The PDK used here is ASAP7 with modified .lib files: the timing, capacitance and power values were changed, while the .lef, .gds and wire RC files are unchanged. All results below are for the modified .lib, and differ from what the original PDK gives.

### src/rtl/educell_esmunit_reg.sv
// Per-cell ESM history capture: turns raw syndrome bits into detection events
// (current XOR previous) and packs AQMEAS_TH rounds into a window with valid/ack.
`ifndef AQMEAS_TH
`define AQMEAS_TH 4
`endif

module educell_esmunit_reg #(
  parameter int AQMEAS_TH = `AQMEAS_TH,
  parameter int CNT_W     = $clog2(AQMEAS_TH) + 1
) (
  input  logic                 clk,
  input  logic                 rst,
  input  logic                 init,
  input  logic                 meas_valid,
  input  logic                 meas_bit,
  input  logic                 esm_ack,
  output logic [AQMEAS_TH-1:0] esm_reg,
  output logic                 esm_valid,
  output logic [CNT_W-1:0]     round_cnt,
  output logic                 has_event,
  output logic                 multi_event,
  output logic                 overflow
);

  typedef enum logic [1:0] {
    S_IDLE    = 2'd0,
    S_COLLECT = 2'd1,
    S_FULL    = 2'd2
  } state_t;

  state_t                 r_state;
  logic [AQMEAS_TH-1:0]   r_esm;
  logic [CNT_W-1:0]       r_cnt;
  logic                   r_last_bit;
  logic                   r_overflow;

  state_t                 w_state_next;
  logic [AQMEAS_TH-1:0]   w_esm_next;
  logic [CNT_W-1:0]       w_cnt_next;
  logic                   w_last_bit_next;
  logic                   w_overflow_next;

  logic                   w_event;
  logic [AQMEAS_TH-1:0]   w_round_mask;

  assign w_event      = meas_bit ^ r_last_bit;
  assign w_round_mask = AQMEAS_TH'(1) << r_cnt;

  always_ff @(posedge clk or posedge rst) begin
    if (rst) begin
      r_state    <= S_IDLE;
      r_esm      <= '0;
      r_cnt      <= '0;
      r_last_bit <= 1'b0;
      r_overflow <= 1'b0;
    end else begin
      r_state    <= w_state_next;
      r_esm      <= w_esm_next;
      r_cnt      <= w_cnt_next;
      r_last_bit <= w_last_bit_next;
      r_overflow <= w_overflow_next;
    end
  end

  always_comb begin
    w_state_next    = r_state;
    w_esm_next      = r_esm;
    w_cnt_next      = r_cnt;
    w_last_bit_next = r_last_bit;
    w_overflow_next = r_overflow;

    case (r_state)
      S_COLLECT: begin
        if (meas_valid) begin
          w_esm_next      = (r_esm & ~w_round_mask) | (w_round_mask & {AQMEAS_TH{w_event}});
          w_cnt_next      = r_cnt + CNT_W'(1);
          w_last_bit_next = meas_bit;
          if (r_cnt == CNT_W'(AQMEAS_TH - 1)) begin
            w_state_next = S_FULL;
          end
        end
      end
      S_FULL: begin
        if (esm_ack) begin
          // Ack retires the window first; a coincident measurement opens the next one.
          w_state_next = S_COLLECT;
          w_esm_next   = '0;
          w_cnt_next   = '0;
          if (meas_valid) begin
            w_esm_next      = AQMEAS_TH'(w_event);
            w_cnt_next      = CNT_W'(1);
            w_last_bit_next = meas_bit;
            if (AQMEAS_TH == 1) begin
              w_state_next = S_FULL;
            end
          end
        end else if (meas_valid) begin
          w_overflow_next = 1'b1;
        end
      end
      default: begin
      end
    endcase

    if (init) begin
      w_state_next    = S_COLLECT;
      w_esm_next      = '0;
      w_cnt_next      = '0;
      w_last_bit_next = 1'b0;
      w_overflow_next = 1'b0;
    end
  end

  assign esm_reg     = r_esm;
  assign round_cnt   = r_cnt;
  assign overflow    = r_overflow;
  assign esm_valid   = (r_state == S_FULL);
  assign has_event   = |r_esm;
  assign multi_event = |(r_esm & (r_esm - AQMEAS_TH'(1)));

endmodule

### config.mk
export PLATFORM = asap7
export DESIGN_NAME = educell_esmunit_reg
export DESIGN_NICKNAME = d
export VERILOG_FILES = /design/src/rtl/educell_esmunit_reg.sv
export SDC_FILE = /design/constraint.sdc
export NUM_CORES = 1
export LEC_CHECK = 0
export ABC_CLOCK_PERIOD_IN_PS = 160
export BC_NLDM_LIB_FILES = /design/modified/asap7sc7p5t_AO_RVT_FF_nldm_211120.lib /design/modified/asap7sc7p5t_INVBUF_RVT_FF_nldm_220122.lib /design/modified/asap7sc7p5t_OA_RVT_FF_nldm_211120.lib /design/modified/asap7sc7p5t_SIMPLE_RVT_FF_nldm_211120.lib /design/modified/asap7sc7p5t_SEQ_RVT_FF_nldm_220123.lib
export CORE_MARGIN = 1.5
export CORE_UTILIZATION = 50
export CORNER = BC
export CTS_CLUSTER_SIZE = 14
export DETAILED_ROUTE_END_ITERATION = 16
export DONT_BUFFER_PORTS = 1
export GPL_TIMING_DRIVEN = 0
export PLACE_DENSITY = 0.68
export SKIP_CTS_REPAIR_TIMING = 1
export SYNTH_ARGS = -nofsm -noshare
export SYNTH_HDL_FRONTEND = slang
export SYNTH_SLANG_ARGS = --single-unit
### constraint.sdc
# times in ps, capacitances in fF
create_clock -name clk -period 160 [get_ports clk]
set_input_delay 16 -clock clk [delete_from_list [all_inputs] [get_ports clk]]
set_output_delay 16 -clock clk [all_outputs]
set_load 5 [all_outputs]
### asap7_excerpts/config.mk
# From asap7/config.mk (excerpt)
# A value set with ?= is a default, which the design's own settings replace.
export DONT_USE_CELLS          = *x1p*_ASAP7* *xp*_ASAP7*
export DONT_USE_CELLS          += SDF* ICG*
export PLACE_DENSITY ?= 0.60
export MIN_ROUTING_LAYER       ?= M2
export MIN_CLK_ROUTING_LAYER   ?= M4
export MAX_ROUTING_LAYER       ?= M7
### asap7_excerpts/tech.lef
# From asap7/lef/asap7_tech_1x_201209.lef (excerpt)
LAYER M2
  TYPE ROUTING ;
  DIRECTION HORIZONTAL ;
  WIDTH 0.018 ;
  PITCH 0.045 0.036 ;
END M2
LAYER M3
  TYPE ROUTING ;
  DIRECTION VERTICAL ;
  PITCH 0.036 ;
  WIDTH 0.018 ;
END M3
LAYER M4
  TYPE ROUTING ;
  DIRECTION HORIZONTAL ;
  PITCH 0.048 ;
  WIDTH 0.024 ;
END M4
LAYER M5
  TYPE ROUTING ;
  DIRECTION VERTICAL ;
  PITCH 0.048 ;
  WIDTH 0.024 ;
END M5
LAYER M6
  TYPE ROUTING ;
  DIRECTION HORIZONTAL ;
  PITCH 0.064 ;
  WIDTH 0.032 ;
END M6
LAYER M7
  TYPE ROUTING ;
  DIRECTION VERTICAL ;
  PITCH 0.064 ;
  WIDTH 0.032 ;
  TYPE ROUTING ;
  DIRECTION VERTICAL ;
END M7
# From asap7/lef/asap7sc7p5t_28_R_1x_220121a.lef (excerpt)
SITE asap7sc7p5t
  CLASS CORE ;
  SIZE 0.054 BY 0.270 ;
END asap7sc7p5t
### asap7_excerpts/setRC.tcl
# From asap7/setRC.tcl (excerpt)
# Resistance in kohm and capacitance in fF, per um of wire. Final timing uses extracted values instead.
set_layer_rc -layer M2 -resistance 4.62311E-02 -capacitance 1.84542E-01
set_layer_rc -layer M3 -resistance 3.63251E-02 -capacitance 1.53955E-01
set_layer_rc -layer M4 -resistance 2.03083E-02 -capacitance 1.89434E-01
set_layer_rc -layer M5 -resistance 1.93005E-02 -capacitance 1.71593E-01
set_layer_rc -layer M6 -resistance 1.18619E-02 -capacitance 1.76146E-01
set_layer_rc -layer M7 -resistance 1.25311E-02 -capacitance 1.47030E-01
set_wire_rc -signal -resistance 3.23151E-02 -capacitance 1.73323E-01
set_wire_rc -clock -resistance 5.13971E-02 -capacitance 1.44549E-01
### asap7_excerpts/modified/cells.lib
/* modified .lib (not the original values) */
/* Excerpt of the modified library that the flow read. Cells: for some kinds of gate, the type with
   the most total area after synthesis (run 1). It also covers part of the worst setup path after
   layout (run 1). Delay tables are given for some arcs of that path, cut to the rows and columns
   near its slews and loads. Further tables are examples, with their first few index points only.
   Units and nominal conditions, the same in each file, are given once. Other cells, attributes and
   tables are omitted. */
/* /design/modified/asap7sc7p5t_AO_RVT_FF_nldm_211120.lib (modified) */
library (asap7sc7p5t_AO_RVT_FF_nldm_211120) {
  delay_model : table_lookup;
  capacitive_load_unit (1,ff);
  leakage_power_unit : "1pW";
  time_unit : "1ps";
  voltage_unit : "1V";
  input_threshold_pct_fall : 50;
  input_threshold_pct_rise : 50;
  nom_voltage : 0.77;
  output_threshold_pct_fall : 50;
  output_threshold_pct_rise : 50;
  slew_lower_threshold_pct_fall : 10;
  slew_lower_threshold_pct_rise : 10;
  slew_upper_threshold_pct_fall : 90;
  slew_upper_threshold_pct_rise : 90;
  lu_table_template (delay_template_7x7_x1) {
    variable_1 : input_net_transition;
    variable_2 : total_output_net_capacitance;
  }
  cell (AO21x2_ASAP7_75t_R) {
    area : 0.10206;
    pin (Y) {
      direction : output;
      function : "(A1 * A2) + (B)";
      timing () {
        related_pin : "A2";
        timing_sense : positive_unate;
        timing_type : combinational;
        cell_rise (delay_template_7x7_x1) {
          index_1 ("5, 10");
          index_2 ("1.44, 2.88, 5.76");
          values ( \
            "15.673, 18.3081, 22.8366", \
            "17.2387, 19.8322, 24.3862" \
          );
        }
      }
    }
    pin (A1) {
      direction : input;
      capacitance : 0.59485;
      rise_capacitance : 0.59485;
      fall_capacitance : 0.588391;
    }
    pin (A2) {
      direction : input;
      capacitance : 0.610136;
      rise_capacitance : 0.610063;
      fall_capacitance : 0.610136;
    }
    pin (B) {
      direction : input;
      capacitance : 0.610379;
      rise_capacitance : 0.603471;
      fall_capacitance : 0.610379;
    }
  }
  cell (AO22x2_ASAP7_75t_R) {
    area : 0.1458;
    leakage_power () {
      value : 123.291;
    }
    pin (Y) {
      direction : output;
      function : "(A1 * A2) + (B1 * B2)";
    }
    pin (A1) {
      direction : input;
      capacitance : 0.549796;
      rise_capacitance : 0.549796;
      fall_capacitance : 0.549453;
    }
    pin (A2) {
      direction : input;
      capacitance : 0.597545;
      rise_capacitance : 0.590406;
      fall_capacitance : 0.597545;
    }
    pin (B1) {
      direction : input;
      capacitance : 0.585006;
      rise_capacitance : 0.585006;
      fall_capacitance : 0.577764;
    }
    pin (B2) {
      direction : input;
      capacitance : 0.622815;
      rise_capacitance : 0.622815;
      fall_capacitance : 0.622781;
    }
  }
}
/* /design/modified/asap7sc7p5t_INVBUF_RVT_FF_nldm_220122.lib (modified) */
library (asap7sc7p5t_INVBUF_RVT_FF_nldm_211120) {
  lu_table_template (delay_template_7x7_x1) {
    variable_1 : input_net_transition;
    variable_2 : total_output_net_capacitance;
  }
  power_lut_template (power_template_7x7_x1) {
    variable_1 : input_transition_time;
    variable_2 : total_output_net_capacitance;
  }
  cell (BUFx6f_ASAP7_75t_R) {
    area : 0.1458;
    leakage_power () {
      value : 461.846;
    }
    pin (Y) {
      direction : output;
      function : "A";
      timing () {
        related_pin : "A";
        timing_sense : positive_unate;
        timing_type : combinational;
        cell_rise (delay_template_7x7_x1) {
          index_1 ("5, 10, 20");
          index_2 ("5.76, 11.52, 23.04");
          values ( \
            "12.6207, 15.4995, 20.7868", \
            "14.1564, 17.0102, 22.2953", \
            "16.6601, 19.5262, 24.8434" \
          );
        }
      }
      internal_power () {
        related_pin : "A";
        rise_power (power_template_7x7_x1) {
          index_1 ("5, 10, 20");
          index_2 ("2.88, 5.76");
          values ( \
            "0.591721, 0.615899", \
            "0.577257, 0.600055", \
            "0.570926, 0.58746" \
          );
        }
      }
    }
    pin (A) {
      direction : input;
      capacitance : 1.22651;
      rise_capacitance : 1.22651;
      fall_capacitance : 1.22325;
    }
  }
  cell (INVx1_ASAP7_75t_R) {
    area : 0.04374;
    leakage_power () {
      value : 56.7522;
    }
    pin (Y) {
      direction : output;
      function : "!A";
      timing () {
        related_pin : "A";
        timing_sense : negative_unate;
        timing_type : combinational;
        cell_rise (delay_template_7x7_x1) {
          index_1 ("20, 40");
          index_2 ("1.44, 2.88, 5.76");
          values ( \
            "9.12813, 12.6987, 18.7055", \
            "12.1551, 16.9382, 24.1808" \
          );
        }
      }
    }
    pin (A) {
      direction : input;
      capacitance : 0.642693;
      rise_capacitance : 0.642657;
      fall_capacitance : 0.642693;
    }
  }
}
/* /design/modified/asap7sc7p5t_OA_RVT_FF_nldm_211120.lib (modified) */
library (asap7sc7p5t_OA_RVT_FF_nldm_211120) {
  lu_table_template (delay_template_7x7_x1) {
    variable_1 : input_net_transition;
    variable_2 : total_output_net_capacitance;
  }
  cell (OA211x2_ASAP7_75t_R) {
    area : 0.11664;
    leakage_power () {
      value : 193.371;
    }
    pin (Y) {
      direction : output;
      function : "(A1 * B * C) + (A2 * B * C)";
    }
    pin (A1) {
      direction : input;
      capacitance : 0.584459;
      rise_capacitance : 0.57957;
      fall_capacitance : 0.584459;
    }
    pin (A2) {
      direction : input;
      capacitance : 0.616053;
      rise_capacitance : 0.615672;
      fall_capacitance : 0.616053;
    }
    pin (B) {
      direction : input;
      capacitance : 0.471978;
      rise_capacitance : 0.471978;
      fall_capacitance : 0.464714;
    }
    pin (C) {
      direction : input;
      capacitance : 0.483042;
      rise_capacitance : 0.483042;
      fall_capacitance : 0.474273;
    }
  }
  cell (OA31x2_ASAP7_75t_R) {
    area : 0.2187;
    pin (Y) {
      direction : output;
      function : "(A1 * B1) + (A2 * B1) + (A3 * B1)";
      timing () {
        related_pin : "A2";
        timing_sense : positive_unate;
        timing_type : combinational;
        cell_rise (delay_template_7x7_x1) {
          index_1 ("10, 20, 40, 80");
          index_2 ("1.44, 2.88");
          values ( \
            "11.8316, 13.3951", \
            "13.5186, 15.0622", \
            "16.336, 17.9079", \
            "20.2281, 21.8474" \
          );
        }
      }
    }
    pin (A1) {
      direction : input;
      capacitance : 1.05501;
      rise_capacitance : 1.03543;
      fall_capacitance : 1.05501;
    }
    pin (A2) {
      direction : input;
      capacitance : 1.05966;
      rise_capacitance : 1.04247;
      fall_capacitance : 1.05966;
    }
    pin (A3) {
      direction : input;
      capacitance : 1.25139;
      rise_capacitance : 1.25139;
      fall_capacitance : 1.24967;
    }
    pin (B1) {
      direction : input;
      capacitance : 0.600657;
      rise_capacitance : 0.600657;
      fall_capacitance : 0.592531;
    }
  }
}
/* /design/modified/asap7sc7p5t_SIMPLE_RVT_FF_nldm_211120.lib (modified) */
library (asap7sc7p5t_SIMPLE_RVT_FF_nldm_250407) {
  lu_table_template (delay_template_7x7) {
    variable_1 : input_net_transition;
    variable_2 : total_output_net_capacitance;
  }
  power_lut_template (power_template_7x7) {
    variable_1 : input_transition_time;
    variable_2 : total_output_net_capacitance;
  }
  cell (AND3x1_ASAP7_75t_R) {
    area : 0.08748;
    cell_leakage_power : 98.6579;
    leakage_power () {
      value : 98.6579;
    }
    pin (Y) {
      direction : output;
      function : "(A * B * C)";
      timing () {
        related_pin : "A";
        timing_sense : positive_unate;
        timing_type : combinational;
        cell_rise (delay_template_7x7) {
          index_1 ("5, 10");
          index_2 ("0.72, 1.44");
          values ( \
            "9.4603, 10.9978", \
            "10.2145, 11.7435" \
          );
        }
      }
      internal_power () {
        related_pin : "C";
        rise_power (power_template_7x7) {
          index_1 ("5, 10, 20");
          index_2 ("0.72, 1.44, 2.88");
          values ( \
            "0.380231, 0.390557, 0.403017", \
            "0.369019, 0.379234, 0.391733", \
            "0.358617, 0.365299, 0.376433" \
          );
        }
      }
    }
    pin (A) {
      direction : input;
      capacitance : 0.672922;
      rise_capacitance : 0.671995;
      fall_capacitance : 0.672922;
    }
    pin (B) {
      direction : input;
      capacitance : 0.63082;
      rise_capacitance : 0.63082;
      fall_capacitance : 0.619314;
    }
    pin (C) {
      direction : input;
      capacitance : 0.66478;
      rise_capacitance : 0.66478;
      fall_capacitance : 0.652482;
    }
  }
  cell (MAJx2_ASAP7_75t_R) {
    area : 0.13122;
    cell_leakage_power : 234.318;
    leakage_power () {
      value : 234.318;
    }
    pin (Y) {
      direction : output;
      function : "(A * B) + (A * C) + (B * C)";
      timing () {
        related_pin : "A";
        timing_sense : positive_unate;
        timing_type : combinational;
        cell_rise (delay_template_7x7) {
          index_1 ("5, 10, 20");
          index_2 ("1.44, 2.88");
          values ( \
            "12.057, 13.9224", \
            "13.1049, 14.9674", \
            "15.1777, 17.0347" \
          );
        }
      }
    }
    pin (A) {
      direction : input;
      capacitance : 0.59408;
      rise_capacitance : 0.59408;
      fall_capacitance : 0.593805;
    }
    pin (B) {
      direction : input;
      capacitance : 1.12563;
      rise_capacitance : 1.11569;
      fall_capacitance : 1.12563;
    }
    pin (C) {
      direction : input;
      capacitance : 0.969354;
      rise_capacitance : 0.967059;
      fall_capacitance : 0.969354;
    }
  }
  cell (NAND2x1_ASAP7_75t_R) {
    area : 0.08748;
    cell_leakage_power : 63.5298;
    leakage_power () {
      value : 63.5298;
    }
    pin (Y) {
      direction : output;
      function : "(!A) + (!B)";
      timing () {
        related_pin : "A";
        timing_sense : negative_unate;
        timing_type : combinational;
        cell_rise (delay_template_7x7) {
          index_1 ("5, 10");
          index_2 ("0.72, 1.44, 2.88");
          values ( \
            "7.44474, 9.36691, 13.1033", \
            "9.01822, 10.9519, 14.7137" \
          );
        }
      }
    }
    pin (A) {
      direction : input;
      capacitance : 1.11135;
      rise_capacitance : 1.11135;
      fall_capacitance : 1.07667;
    }
    pin (B) {
      direction : input;
      capacitance : 1.11297;
      rise_capacitance : 1.11131;
      fall_capacitance : 1.11297;
    }
  }
  cell (NOR2x2_ASAP7_75t_R) {
    area : 0.1458;
    cell_leakage_power : 151.385;
    leakage_power () {
      value : 151.385;
    }
    pin (Y) {
      direction : output;
      function : "(!A * !B)";
      timing () {
        related_pin : "A";
        timing_sense : negative_unate;
        timing_type : combinational;
        cell_rise (delay_template_7x7) {
          index_1 ("5, 10");
          index_2 ("1.44, 2.88");
          values ( \
            "7.23948, 9.28337", \
            "8.51339, 10.6284" \
          );
        }
      }
    }
    pin (A) {
      direction : input;
      capacitance : 1.81315;
      rise_capacitance : 1.75335;
      fall_capacitance : 1.81315;
    }
    pin (B) {
      direction : input;
      capacitance : 1.91486;
      rise_capacitance : 1.91486;
      fall_capacitance : 1.91123;
    }
  }
  cell (OR3x1_ASAP7_75t_R) {
    area : 0.08748;
    cell_leakage_power : 101.201;
    leakage_power () {
      value : 101.201;
    }
    pin (Y) {
      direction : output;
      function : "(A) + (B) + (C)";
      timing () {
        related_pin : "A";
        timing_sense : positive_unate;
        timing_type : combinational;
        cell_rise (delay_template_7x7) {
          index_1 ("5, 10");
          index_2 ("0.72, 1.44, 2.88");
          values ( \
            "5.69175, 6.87768, 9.10051", \
            "6.49355, 7.68098, 9.90808" \
          );
        }
      }
    }
    pin (A) {
      direction : input;
      capacitance : 0.745212;
      rise_capacitance : 0.745212;
      fall_capacitance : 0.743812;
    }
    pin (B) {
      direction : input;
      capacitance : 0.699033;
      rise_capacitance : 0.685664;
      fall_capacitance : 0.699033;
    }
    pin (C) {
      direction : input;
      capacitance : 0.736746;
      rise_capacitance : 0.721806;
      fall_capacitance : 0.736746;
    }
  }
  cell (TIEHIx1_ASAP7_75t_R) {
    area : 0.04374;
    cell_leakage_power : 1.34916;
    leakage_power () {
      value : 1.34916;
    }
    pin (H) {
      direction : output;
      function : "1";
    }
  }
  cell (XNOR2x2_ASAP7_75t_R) {
    area : 0.16038;
    cell_leakage_power : 134.298;
    leakage_power () {
      value : 134.298;
    }
    pin (Y) {
      direction : output;
      function : "(A * B) + (!A * !B)";
      timing () {
        related_pin : "A";
        timing_sense : non_unate;
        timing_type : combinational;
        cell_rise (delay_template_7x7) {
          index_1 ("5, 10");
          index_2 ("1.44, 2.88");
          values ( \
            "15.3441, 17.022", \
            "16.1991, 17.881" \
          );
        }
      }
    }
    pin (A) {
      direction : input;
      capacitance : 1.38527;
      rise_capacitance : 1.37706;
      fall_capacitance : 1.38527;
    }
    pin (B) {
      direction : input;
      capacitance : 1.29836;
      rise_capacitance : 1.29836;
      fall_capacitance : 1.17532;
    }
  }
}
/* /design/modified/asap7sc7p5t_SEQ_RVT_FF_nldm_220123.lib (modified) */
library (asap7sc7p5t_SEQ_RVT_FF_nldm_220123) {
  lu_table_template (delay_template_7x7) {
    variable_1 : input_net_transition;
    variable_2 : total_output_net_capacitance;
  }
  power_lut_template (passive_power_template_7x1) {
    variable_1 : input_transition_time;
  }
  cell (DFFASRHQNx1_ASAP7_75t_R) {
    area : 0.37908;
    leakage_power () {
      value : 303.167;
    }
    pin (QN) {
      direction : output;
      function : "IQN";
      timing () {
        related_pin : "CLK";
        timing_sense : non_unate;
        timing_type : rising_edge;
        cell_fall (delay_template_7x7) {
          index_1 ("5, 10, 20");
          index_2 ("2.88, 5.76");
          values ( \
            "40.6782, 49.0592", \
            "42.0162, 50.3947", \
            "44.4562, 52.8351" \
          );
        }
      }
    }
    pin (CLK) {
      direction : input;
      capacitance : 0.518247;
      rise_capacitance : 0.518247;
      fall_capacitance : 0.518047;
      internal_power () {
        when : "(!D * !RESETN * !SETN * !QN)";
        rise_power (passive_power_template_7x1) {
          index_1 ("5, 10, 20");
          values ( \
            "0.30774, 0.303287, 0.298974" \
          );
        }
      }
    }
    pin (D) {
      direction : input;
      capacitance : 0.642132;
      rise_capacitance : 0.642132;
      fall_capacitance : 0.639126;
    }
    pin (RESETN) {
      direction : input;
      capacitance : 0.826996;
      rise_capacitance : 0.826996;
      fall_capacitance : 0.824312;
    }
    pin (SETN) {
      direction : input;
      capacitance : 1.19939;
      rise_capacitance : 1.19697;
      fall_capacitance : 1.19939;
    }
    ff (IQN,IQNN) {
      clear : "!SETN";
      clocked_on : "CLK";
      next_state : "!D";
      preset : "!RESETN";
    }
  }
}
(results with the modified .lib)
# --- Use of the excerpt's cells after synthesis (run 1) ---
synth_cell_usage:
  columns: ["cell", "count", "total_area_um2"]
  rows:
  - ["DFFASRHQNx1", 11, 4.170]
  - ["BUFx6f", 4, 0.583]
  - ["AND3x1", 6, 0.525]
  - ["OR3x1", 6, 0.525]
  - ["INVx1", 11, 0.481]
  - ["AO22x2", 3, 0.437]
  - ["OA211x2", 3, 0.350]
  - ["AO21x2", 3, 0.306]
  - ["NAND2x1", 3, 0.262]
  - ["OA31x2", 1, 0.219]
  - ["XNOR2x2", 1, 0.160]
  - ["NOR2x2", 1, 0.146]
  - ["MAJx2", 1, 0.131]
  - ["TIEHIx1", 1, 0.044]
  - ["types not in the excerpt (19)", 33, 3.558]
  - ["total", 88, 11.897]

# --- Slew, load and delay along the final worst setup path (run 1) ---
# With extracted wires. A load is pins plus wire; the timer also models wire resistance, so a delay can differ from the table's value at that load.
layout_path_start:
  path_type: "reg2reg"
  launch_clk_at_ps: 29.0
layout_path_arcs:
  columns: ["cell", "arc", "edges", "wire_delay_in_ps", "input_transition_ps", "fanout", "output_load_fF", "arc_delay_ps"]
  rows:
  - ["DFFASRHQNx1", "CLK -> QN", "rise -> fall", 0.0, 15.8, 7, 5.27, 49.8]
  - ["INVx1", "A -> Y", "fall -> rise", 1.1, 35.4, 6, 5.22, 21.4]
  - ["OA31x2", "A2 -> Y", "rise -> rise", 0.5, 30.7, 2, 1.85, 15.4]
  - ["BUFx6f", "A -> Y", "rise -> rise", 0.1, 6.5, 10, 8.51, 14.2]
  - ["AO22x2", "A2 -> Y", "rise -> rise", 0.7, 12.2, 1, 0.67, 18.3]
  - ["AO21x2", "A2 -> Y", "rise -> rise", 0.0, 7.0, 1, 0.90, 15.3]
layout_path_end:
  t_arrival_ps: 166.0
  required_ps: 179.0
  path_slack_ps: 13.0

(results with the modified .lib)
==> results of run 1 <==
[layout make-up]
cell class,instances,area [um^2]
Buffer,7,0.860
Timing Repair Buffer,5,0.365
Tie cell,11,0.481
Multi-Input combinational cell,55,6.14
Fill cell,141,8.33
Sequential cell,11,4.17
Inverter,14,0.685
Tap cell,34,0.991
Clock buffer,4,0.292
[per-stage QoR]
step	instance area (um^2)	hold slack [ps]
after floorplan	12.3	15.6
after global placement	13.3	18.9
after detailed placement	13.3	18.5
after CTS	13.6	-12.2
after global routing	14.0	0.920
final	14.0	2.19
[logic make-up after synthesis]
family / Yosys count / share of synthesized area, %
flip-flops: 11 / 35.0
other: 1 / 0.368
buffers and inverters: 21 / 13.0
XOR/XNOR: 1 / 1.35
AND/OR/NAND/NOR: 29 / 23.0
adder cells (fa/ha/maj): 1 / 1.10
AO/OA/AOI/OAI: 24 / 26.1
[power breakdown]
group          total, mW  internal, mW  switching (mW)
Clock             0.0661        0.0302          0.0359
Combinational      0.148        0.0663          0.0812
Sequential        0.0875        0.0777         0.00979
[per-layer routing]
metal / up-vias / part of all wire, % / track usage [%] / wire length [um]
M1: 339 / - / - / -
M5: 0 / 4.8 / 2.17 / 11
M4: 14 / 6.1 / 1.86 / 14
M6: 0 / 0 / 0 / 0
M3: 38 / 49 / 9.53 / 112
M7: - / 0 / 0 / 0
M2: 467 / 39 / 10.3 / 90
[critical path: stages, from the launching register on]
cell	delay, ps
DFFASRHQNx1	50
INVx1	21
OA31x2	15
BUFx6f	14
AO22x2	18
AO21x2	15
[placed cells by master, fill, tap and decap left out, types with 2 or more instances in the layout]
cell type    count
OR3x1            6
AOI21x1          3
OA21x2           2
AND3x1           6
AO22x2           3
INVx2            2
AND5x1           3
INVx1           11
AND4x1           4
DFFASRHQNx1     11
AND2x2           5
NAND2x1          3
TIEHIx1         11
BUFx6f           4
OA211x2          3
BUFx2           10
AO21x2           3
AO32x1           2
[worst paths after layout]
path                                              from                  endpoint  slack, ps  cells after the start
max in group asynchronous                          rst    r_last_bit$_DFFE_PP0P_        120                      4
min in group asynchronous                          rst    esm_reg[1]$_DFFE_PP0P_          4                      3
worst min register to register  r_state[0]$_DFFE_PP0P_    r_state[0]$_DFFE_PP0P_         43                      2
worst max register to register  r_state[1]$_DFFE_PP0P_  round_cnt[1]$_DFFE_PP0P_         13                      5
worst min-delay path                        meas_valid      overflow$_DFFE_PP0P_          2                      3
worst max-delay path            r_state[1]$_DFFE_PP0P_  round_cnt[1]$_DFFE_PP0P_         13                      5
==> results.yml, run 1 <==
logic_synthesis:
  yosys_warnings: 1
  syn_area_um2: 11.9
  yosysTopAreaCellShare_pct: 35.0
  ys.flop_type: "DFFASRHQNx1"
  ys_top_cells_by_area: "DFFASRHQNx1 35%, BUFx6f 4.9%, AND3x1 4.4%, OR3x1 4.4%, INVx1 4.0%"
  avgSynthCellArea_um2: 0.135
  synth_cell_types: 33
  synth_commonest_cells: "11 x DFFASRHQNx1, 11 x INVx1, 6 x AND3x1, 6 x OR3x1, 5 x AND2x2"
  synthCells: 88
  seq_area_frac_synth_pct: 35.0
  async_reset_ff_share_pct: 100
  yosys.area.top_type: "DFFASRHQNx1"
  synth-seq-cells: 11
pwr:
  ir_worst_vdd_v: 0.00693
  p_per_area_nw_per_um2: 21500
  p_total_mw: 0.301
  power.leakage_nw: 11.2
layout:
  diodes: 0
  fin_nets: 114
  post-route-util_pct: 62.7
  fin_cells: 141
  largest_reg_flops: 4
  drive_above_1_share_pct: 37.4
  areaGrowthSynthToFinish_pct: 17.5
status:
  status: "finished clean"
global_route:
  grt_usage_pct: 4.87
  grt_pass1_wl_um: 376
  overflow: 0
  grt_pass1_vias: 812
  grt_max_degree: 12
route:
  vias_per_cell: 6.09
  wirelength_um: 228
  vias: 858
  wire_per_inst_um: 1.62
  first_pass_iters: 2
  postRouteAntennaNets: 0
  first_iter_violations: 20
  drc: 0
place:
  pre_cts_ws_ps: 15.6
  dp.cells: 132
  gp_congestion: 0.503
  hpwl_um: 176
  portBuffers: 0
timing:
  setup_ws_ps: 13.0
  skew_ps: 1.67
  slew_headroom_pct: 87.8
  worst_pin_slew_ps: 39.1
  maxSlewViolCount: 0
  fin_setup_tns_ps: 0
  rsz0062_at_grt: "no"
  period_needed_ps: 147
  fmax_ghz: 6.80
  hold_violations: 0
  finalCritPeriodShare_pct: 91.9
  setup_viol: 0
worst_setup_path:
  crit_path_end_kind: "flip-flop"
  cp-start-kind: "flip-flop"
  worst_ep_arrival_time_ps: 166
  critPathKind: "flip-flop to flip-flop"
  cp.required_ps: 179
  critPathMaxFanout: 10
floorplanning:
  rows: 17
  dieArea_um2: 62.0
  coreArea_um2: 22.3
  dieWidth_um: 7.88
  boundaryPins: 17
  die_h_um: 7.88
  start_util_pct: 53.3
clock_tree:
  cts_buffers: 3
  htree_levels: 1
  cts_buffer_depth: 2
  clock_latency_ps: 29
  cts_tree: "done"
  cts_root_buf: "BUFx2"
  numClockSinks: 11
  path_clk_slew_ps: 16
job:
  max-cap-violations: 0
min_path:
  worst_hold_path_type: "input port to flip-flop"
Note: power is estimated with default switching activity, not from simulation.
==> run 2: changes to the inputs <==
Settings changed: ABC_CLOCK_PERIOD_IN_PS 160 to 130, CAP_MARGIN set to 20, PLACE_DENSITY 0.68 to 0.7.
Clock period 160 ps to 130 ps, I/O delays scaled along.
(results with the modified .lib)
==> results.yml, run 2 (synthesis gave the netlist of run 1 again) <==
status:
  status: "finished clean"
route:
  drc: 0
  postRouteAntennaNets: 0
  wirelength_um: 236
  vias_per_cell: 6.12
  first_pass_iters: 3
  first_iter_violations: 28
  vias: 900
  wire_per_inst_um: 1.61
clock_tree:
  cts_buffer_depth: 2
  htree_levels: 1
  cts_buffers: 3
  path_clk_slew_ps: 15
  cts_tree: "done"
  clock_latency_ps: 29
  cts_root_buf: "BUFx2"
  numClockSinks: 11
pwr:
  p_int_mw: 0.221
  power_frac_seq_pct: 28.0
  power.leakage_nw: 12.5
  p_sw_share_pct: 41.7
  ir_worst_vdd_v: 0.00874
  switchingPower_mw: 0.159
  p_per_area_nw_per_um2: 26200
  p_clk_share_pct: 21.5
  p_comb_share_pct: 50.5
worst_setup_path:
  worst_ep_arrival_time_ps: 148
  critPathKind: "flip-flop to flip-flop"
  critPathMaxFanout: 10
  crit_path_end_kind: "flip-flop"
  reg2regPathDepth: 5
  cp.required_ps: 149
  cp-start-kind: "flip-flop"
timing:
  hold_violations: 0
  maxSlewViolCount: 0
  setup_ws_ps: 1.53
  slew_headroom_pct: 87.8
  fmax_ghz: 7.78
  worst_pin_slew_ps: 39.0
  skew_ps: 1.47
  finalCritPeriodShare_pct: 98.8
  period_needed_ps: 128
  setup_viol: 0
  rsz0062_at_grt: "yes"
place:
  gp_congestion: 0.501
  portBuffers: 0
  hpwl_um: 173
  dp.cells: 132
  pre_cts_ws_ps: -6.98
job:
  max-cap-violations: 0
floorplanning:
  start_util_pct: 53.3
  die_h_um: 7.88
  dieWidth_um: 7.88
  dieArea_um2: 62.0
  boundaryPins: 17
  rows: 17
  coreArea_um2: 22.3
layout:
  fin_cells: 147
  diodes: 0
  final_cell_mix: "12 x BUFx2, 11 x DFFASRHQNx1, 11 x TIEHIx1, 10 x INVx1"
  areaGrowthSynthToFinish_pct: 22.1
  fin_nets: 120
  largest_reg_flops: 4
  layout_commonest_cell: "BUFx2"
  drive_above_1_share_pct: 41.6
global_route:
  grt_pass1_vias: 815
  grt_pass1_wl_um: 362
  grt_max_degree: 12
  grt_usage_pct: 4.96
  overflow: 0
min_path:
  worst_hold_path_type: "input port to asynchronous set/reset pin"
==> run 2: power by group through the flow <==
| stage | Combinational (mW) | Clock [mW] | Sequential (mW) |
|---|---|---|---|
| 2_1_floorplan | 0.167 | 0 | 0.108 |
| 3_3_place_gp | 0.178 | 0 | 0.110 |
| 3_5_place_dp | 0.178 | 0 | 0.110 |
| 4_1_cts | 0.179 | 0.0831 | 0.108 |
| 5_1_grt | 0.199 | 0.0887 | 0.107 |
| 6_report | 0.192 | 0.0817 | 0.107 |
==> run 2: metrics by stage <==
stage	hold slack (ps)	total power [mW]	instance area, um^2	utilization [%]	setup TNS, ps
finish	0.857	0.380	14.5	65.1	0
global route	1.27	0.395	14.5	65.1	-2.02
CTS	-15.3	0.370	13.6	61.1	-24.8
detailed placement	16.1	0.288	13.3	59.8	-20.2
global placement	15.5	0.288	13.3	59.8	-17.2
floorplan	12.6	0.275	12.3	-	0
==> run 2: critical path, stage by stage, from the launching register on <==
cell         delay, ps
DFFASRHQNx1         43
INVx2               12
OA31x2              13
BUFx6f              14
AO22x2              18
AO21x2              15
==> run 2: cell type report <==
type / instances / area (um^2)
inverters: 14 / 0.700
multi-input cells: 55 / 6.14
tie cells: 11 / 0.481
well taps: 34 / 0.991
fillers: 124 / 7.79
clock buffers: 4 / 0.292
plain buffers: 7 / 0.889
flip-flops and latches: 11 / 4.17
repair buffers: 11 / 0.860
==> run 2: final timing paths <==
| kind | startpoint | endpoint | slack, ps |
|---|---|---|---|
| min in group clk | esm_ack | r_last_bit$_DFFE_PP0P_ | 2 |
| max in group asynchronous | rst | overflow$_DFFE_PP0P_ | 119 |
| setup / recovery | r_state[1]$_DFFE_PP0P_ | esm_reg[2]$_DFFE_PP0P_ | 2 |
| setup reg to reg | r_state[1]$_DFFE_PP0P_ | esm_reg[2]$_DFFE_PP0P_ | 2 |
| hold reg to reg | overflow$_DFFE_PP0P_ | overflow$_DFFE_PP0P_ | 47 |
| hold / removal | rst | esm_reg[1]$_DFFE_PP0P_ | 0.9 |
==> run 2: routing by layer <==
metal	up-vias	wire length, um	track usage, %
M3	55	120	9.84
M6	0	0	0
M4	14	24	1.86
M2	480	75	9.10
M1	351	-	-
M5	0	16	3.64
M7	-	0	0
==> run 3: changes to the inputs <==
Settings changed: SETUP_SLACK_MARGIN set to 5.0.
(results with the modified .lib)
==> results.yml, run 3 (synthesis gave the netlist of run 1 again) <==
pwr:
  p_comb_share_pct: 52.3
  ir_worst_vdd_v: 0.00912
  p_total_mw: 0.393
  power_frac_seq_pct: 27.2
  p_sw_share_pct: 40.9
  switchingPower_mw: 0.161
  power.leakage_nw: 13.7
  p_int_mw: 0.232
  p_clk_share_pct: 20.5
  p_per_area_nw_per_um2: 26100
worst_setup_path:
  r2r_setup_slack_ps: 3
  crit_slowest_cell: "DFFASRHQNx1"
  timing.critical_path.mode_cell: "BUFx6f"
  worst_ep_arrival_time_ps: 146
  reg2regPathDepth: 6
  cp.required_ps: 148
  r2r_start: "r_state[0]$_DFFE_PP0P_"
  critPathTopFamily: "flip-flops"
  cp_cell_sequence: "BUFx6f > INVx4 > OR3x1 > BUFx6f > AO22x2 > AO21x2"
  cp-start-kind: "flip-flop"
  critPathLaunch: "r_state[0]$_DFFE_PP0P_"
  critPathKind: "flip-flop to flip-flop"
  critPathMaxFanout: 7
  critPathMaxStageDelay_ps: 37
  timing.critical_path.buf_inv: 3
  crit_end: "round_cnt[1]$_DFFE_PP0P_"
  reg2reg_to: "round_cnt[1]$_DFFE_PP0P_"
  cp_num_cells: 6
  crit_path_end_kind: "flip-flop"
route:
  wirelength_um: 247
  first_pass_iters: 2
  vias: 971
  wire_per_inst_um: 1.63
  drc: 0
  vias_per_cell: 6.39
  postRouteAntennaNets: 0
  first_iter_violations: 18
place:
  portBuffers: 0
  dp.cells: 132
  hpwl_um: 173
  gp_congestion: 0.501
clock_tree:
  clock_latency_ps: 29
  htree_levels: 1
  cts_buffer_depth: 2
  cts_buffers: 3
  cts_tree: "done"
  numClockSinks: 11
  cts_root_buf: "BUFx2"
  path_clk_slew_ps: 16
floorplanning:
  die_h_um: 7.88
  dieArea_um2: 62.0
  rows: 17
  boundaryPins: 17
  dieWidth_um: 7.88
  start_util_pct: 53.3
  coreArea_um2: 22.3
layout:
  fin_nets: 125
  fin_cells: 152
  largest_reg_flops: 4
  layout_commonest_cell: "BUFx2"
  nFillCells: 134
  areaGrowthSynthToFinish_pct: 26.7
  drive_above_1_share_pct: 44.1
  final_cell_mix: "12 x BUFx2, 11 x DFFASRHQNx1, 11 x TIEHIx1, 10 x INVx1, 8 x BUFx3"
  diodes: 0
min_path:
  worst_hold_path_type: "input port to flip-flop"
job:
  max-cap-violations: 0
status:
  status: "finished with violations"
  failed_checks: "negative hold slack"
global_route:
  grt_pass1_wl_um: 357
  overflow: 0
  grt_usage_pct: 4.66
  grt_pass1_vias: 810
  grt_max_degree: 12
timing:
  worst_pin_slew_ps: 39.0
  maxSlewViolCount: 0
  fmax_ghz: 7.85
  skew_ps: 1.85
  fin_setup_tns_ps: 0
  hold_violations: 1
  period_needed_ps: 127
  setup_viol: 0
  rsz0062_at_grt: "yes"
  slew_headroom_pct: 87.8
  finalCritPeriodShare_pct: 98.0
  hold_ws_ps: -10.1
-- run 3: area by class of cell --
cell class              instances  area [um^2]  share of cell area [%]
plain buffers                   7        0.948                    6.29
clock buffers                   4        0.292                    1.93
inverters                      14        0.700                    4.64
multi-input cells              55         6.14                    40.7
flip-flops and latches         11         4.17                    27.7
well taps                      34        0.991                    6.58
tie cells                      11        0.481                    3.19
repair buffers                 16         1.36                    8.99
-- run 3: worst min path at each step --
| stage | endpoint | start | slack [ps] | cells past startpoint |
|---|---|---|---|---|
| global route | esm_reg[0]$_DFFE_PP0P_ | init | -11 | 2 |
| global placement | round_cnt[0]$_DFFE_PP0P_ | rst | 15 | 1 |
| finish | esm_reg[0]$_DFFE_PP0P_ | init | -10 | 2 |
| floorplan | esm_reg[0]$_DFFE_PP0P_ | rst | 13 | 1 |
| CTS | esm_reg[0]$_DFFE_PP0P_ | rst | -15 | 1 |
| detailed placement | esm_reg[3]$_DFFE_PP0P_ | rst | 16 | 1 |
-- run 3: routing by layer --
metal  wire length [um]  global-route usage [%]
M7                    0                       0
M4                   23                    1.79
M5                   17                    2.31
M6                    0                       0
M3                  125                    9.47
M2                   80                    9.21
-- run 3: through the flow --
| step | worst slack [ps] | cell area [um^2] | hold slack, ps | util [%] |
|---|---|---|---|---|
| 6_report | 2.61 | 15.1 | -10.1 | 67.6 |
| 5_1_grt | -0.296 | 15.1 | -10.6 | 67.6 |
| 4_1_cts | -8.56 | 13.6 | -15.1 | 61.1 |
| 3_5_place_dp | -5.88 | 13.3 | 15.8 | 59.8 |
| 3_3_place_gp | -5.05 | 13.3 | 15.5 | 59.8 |
| 2_1_floorplan | 0.821 | 12.3 | 12.6 | - |
-- run 3: power groups by stage --
| stage | logic, mW | registers (mW) | clock network, mW |
|---|---|---|---|
| 6_report | 0.205 | 0.107 | 0.0806 |
| 5_1_grt | 0.212 | 0.107 | 0.0854 |
| 4_1_cts | 0.179 | 0.108 | 0.0815 |
| 3_5_place_dp | 0.178 | 0.110 | 0 |
| 3_3_place_gp | 0.178 | 0.110 | 0 |
| 2_1_floorplan | 0.167 | 0.108 | 0 |
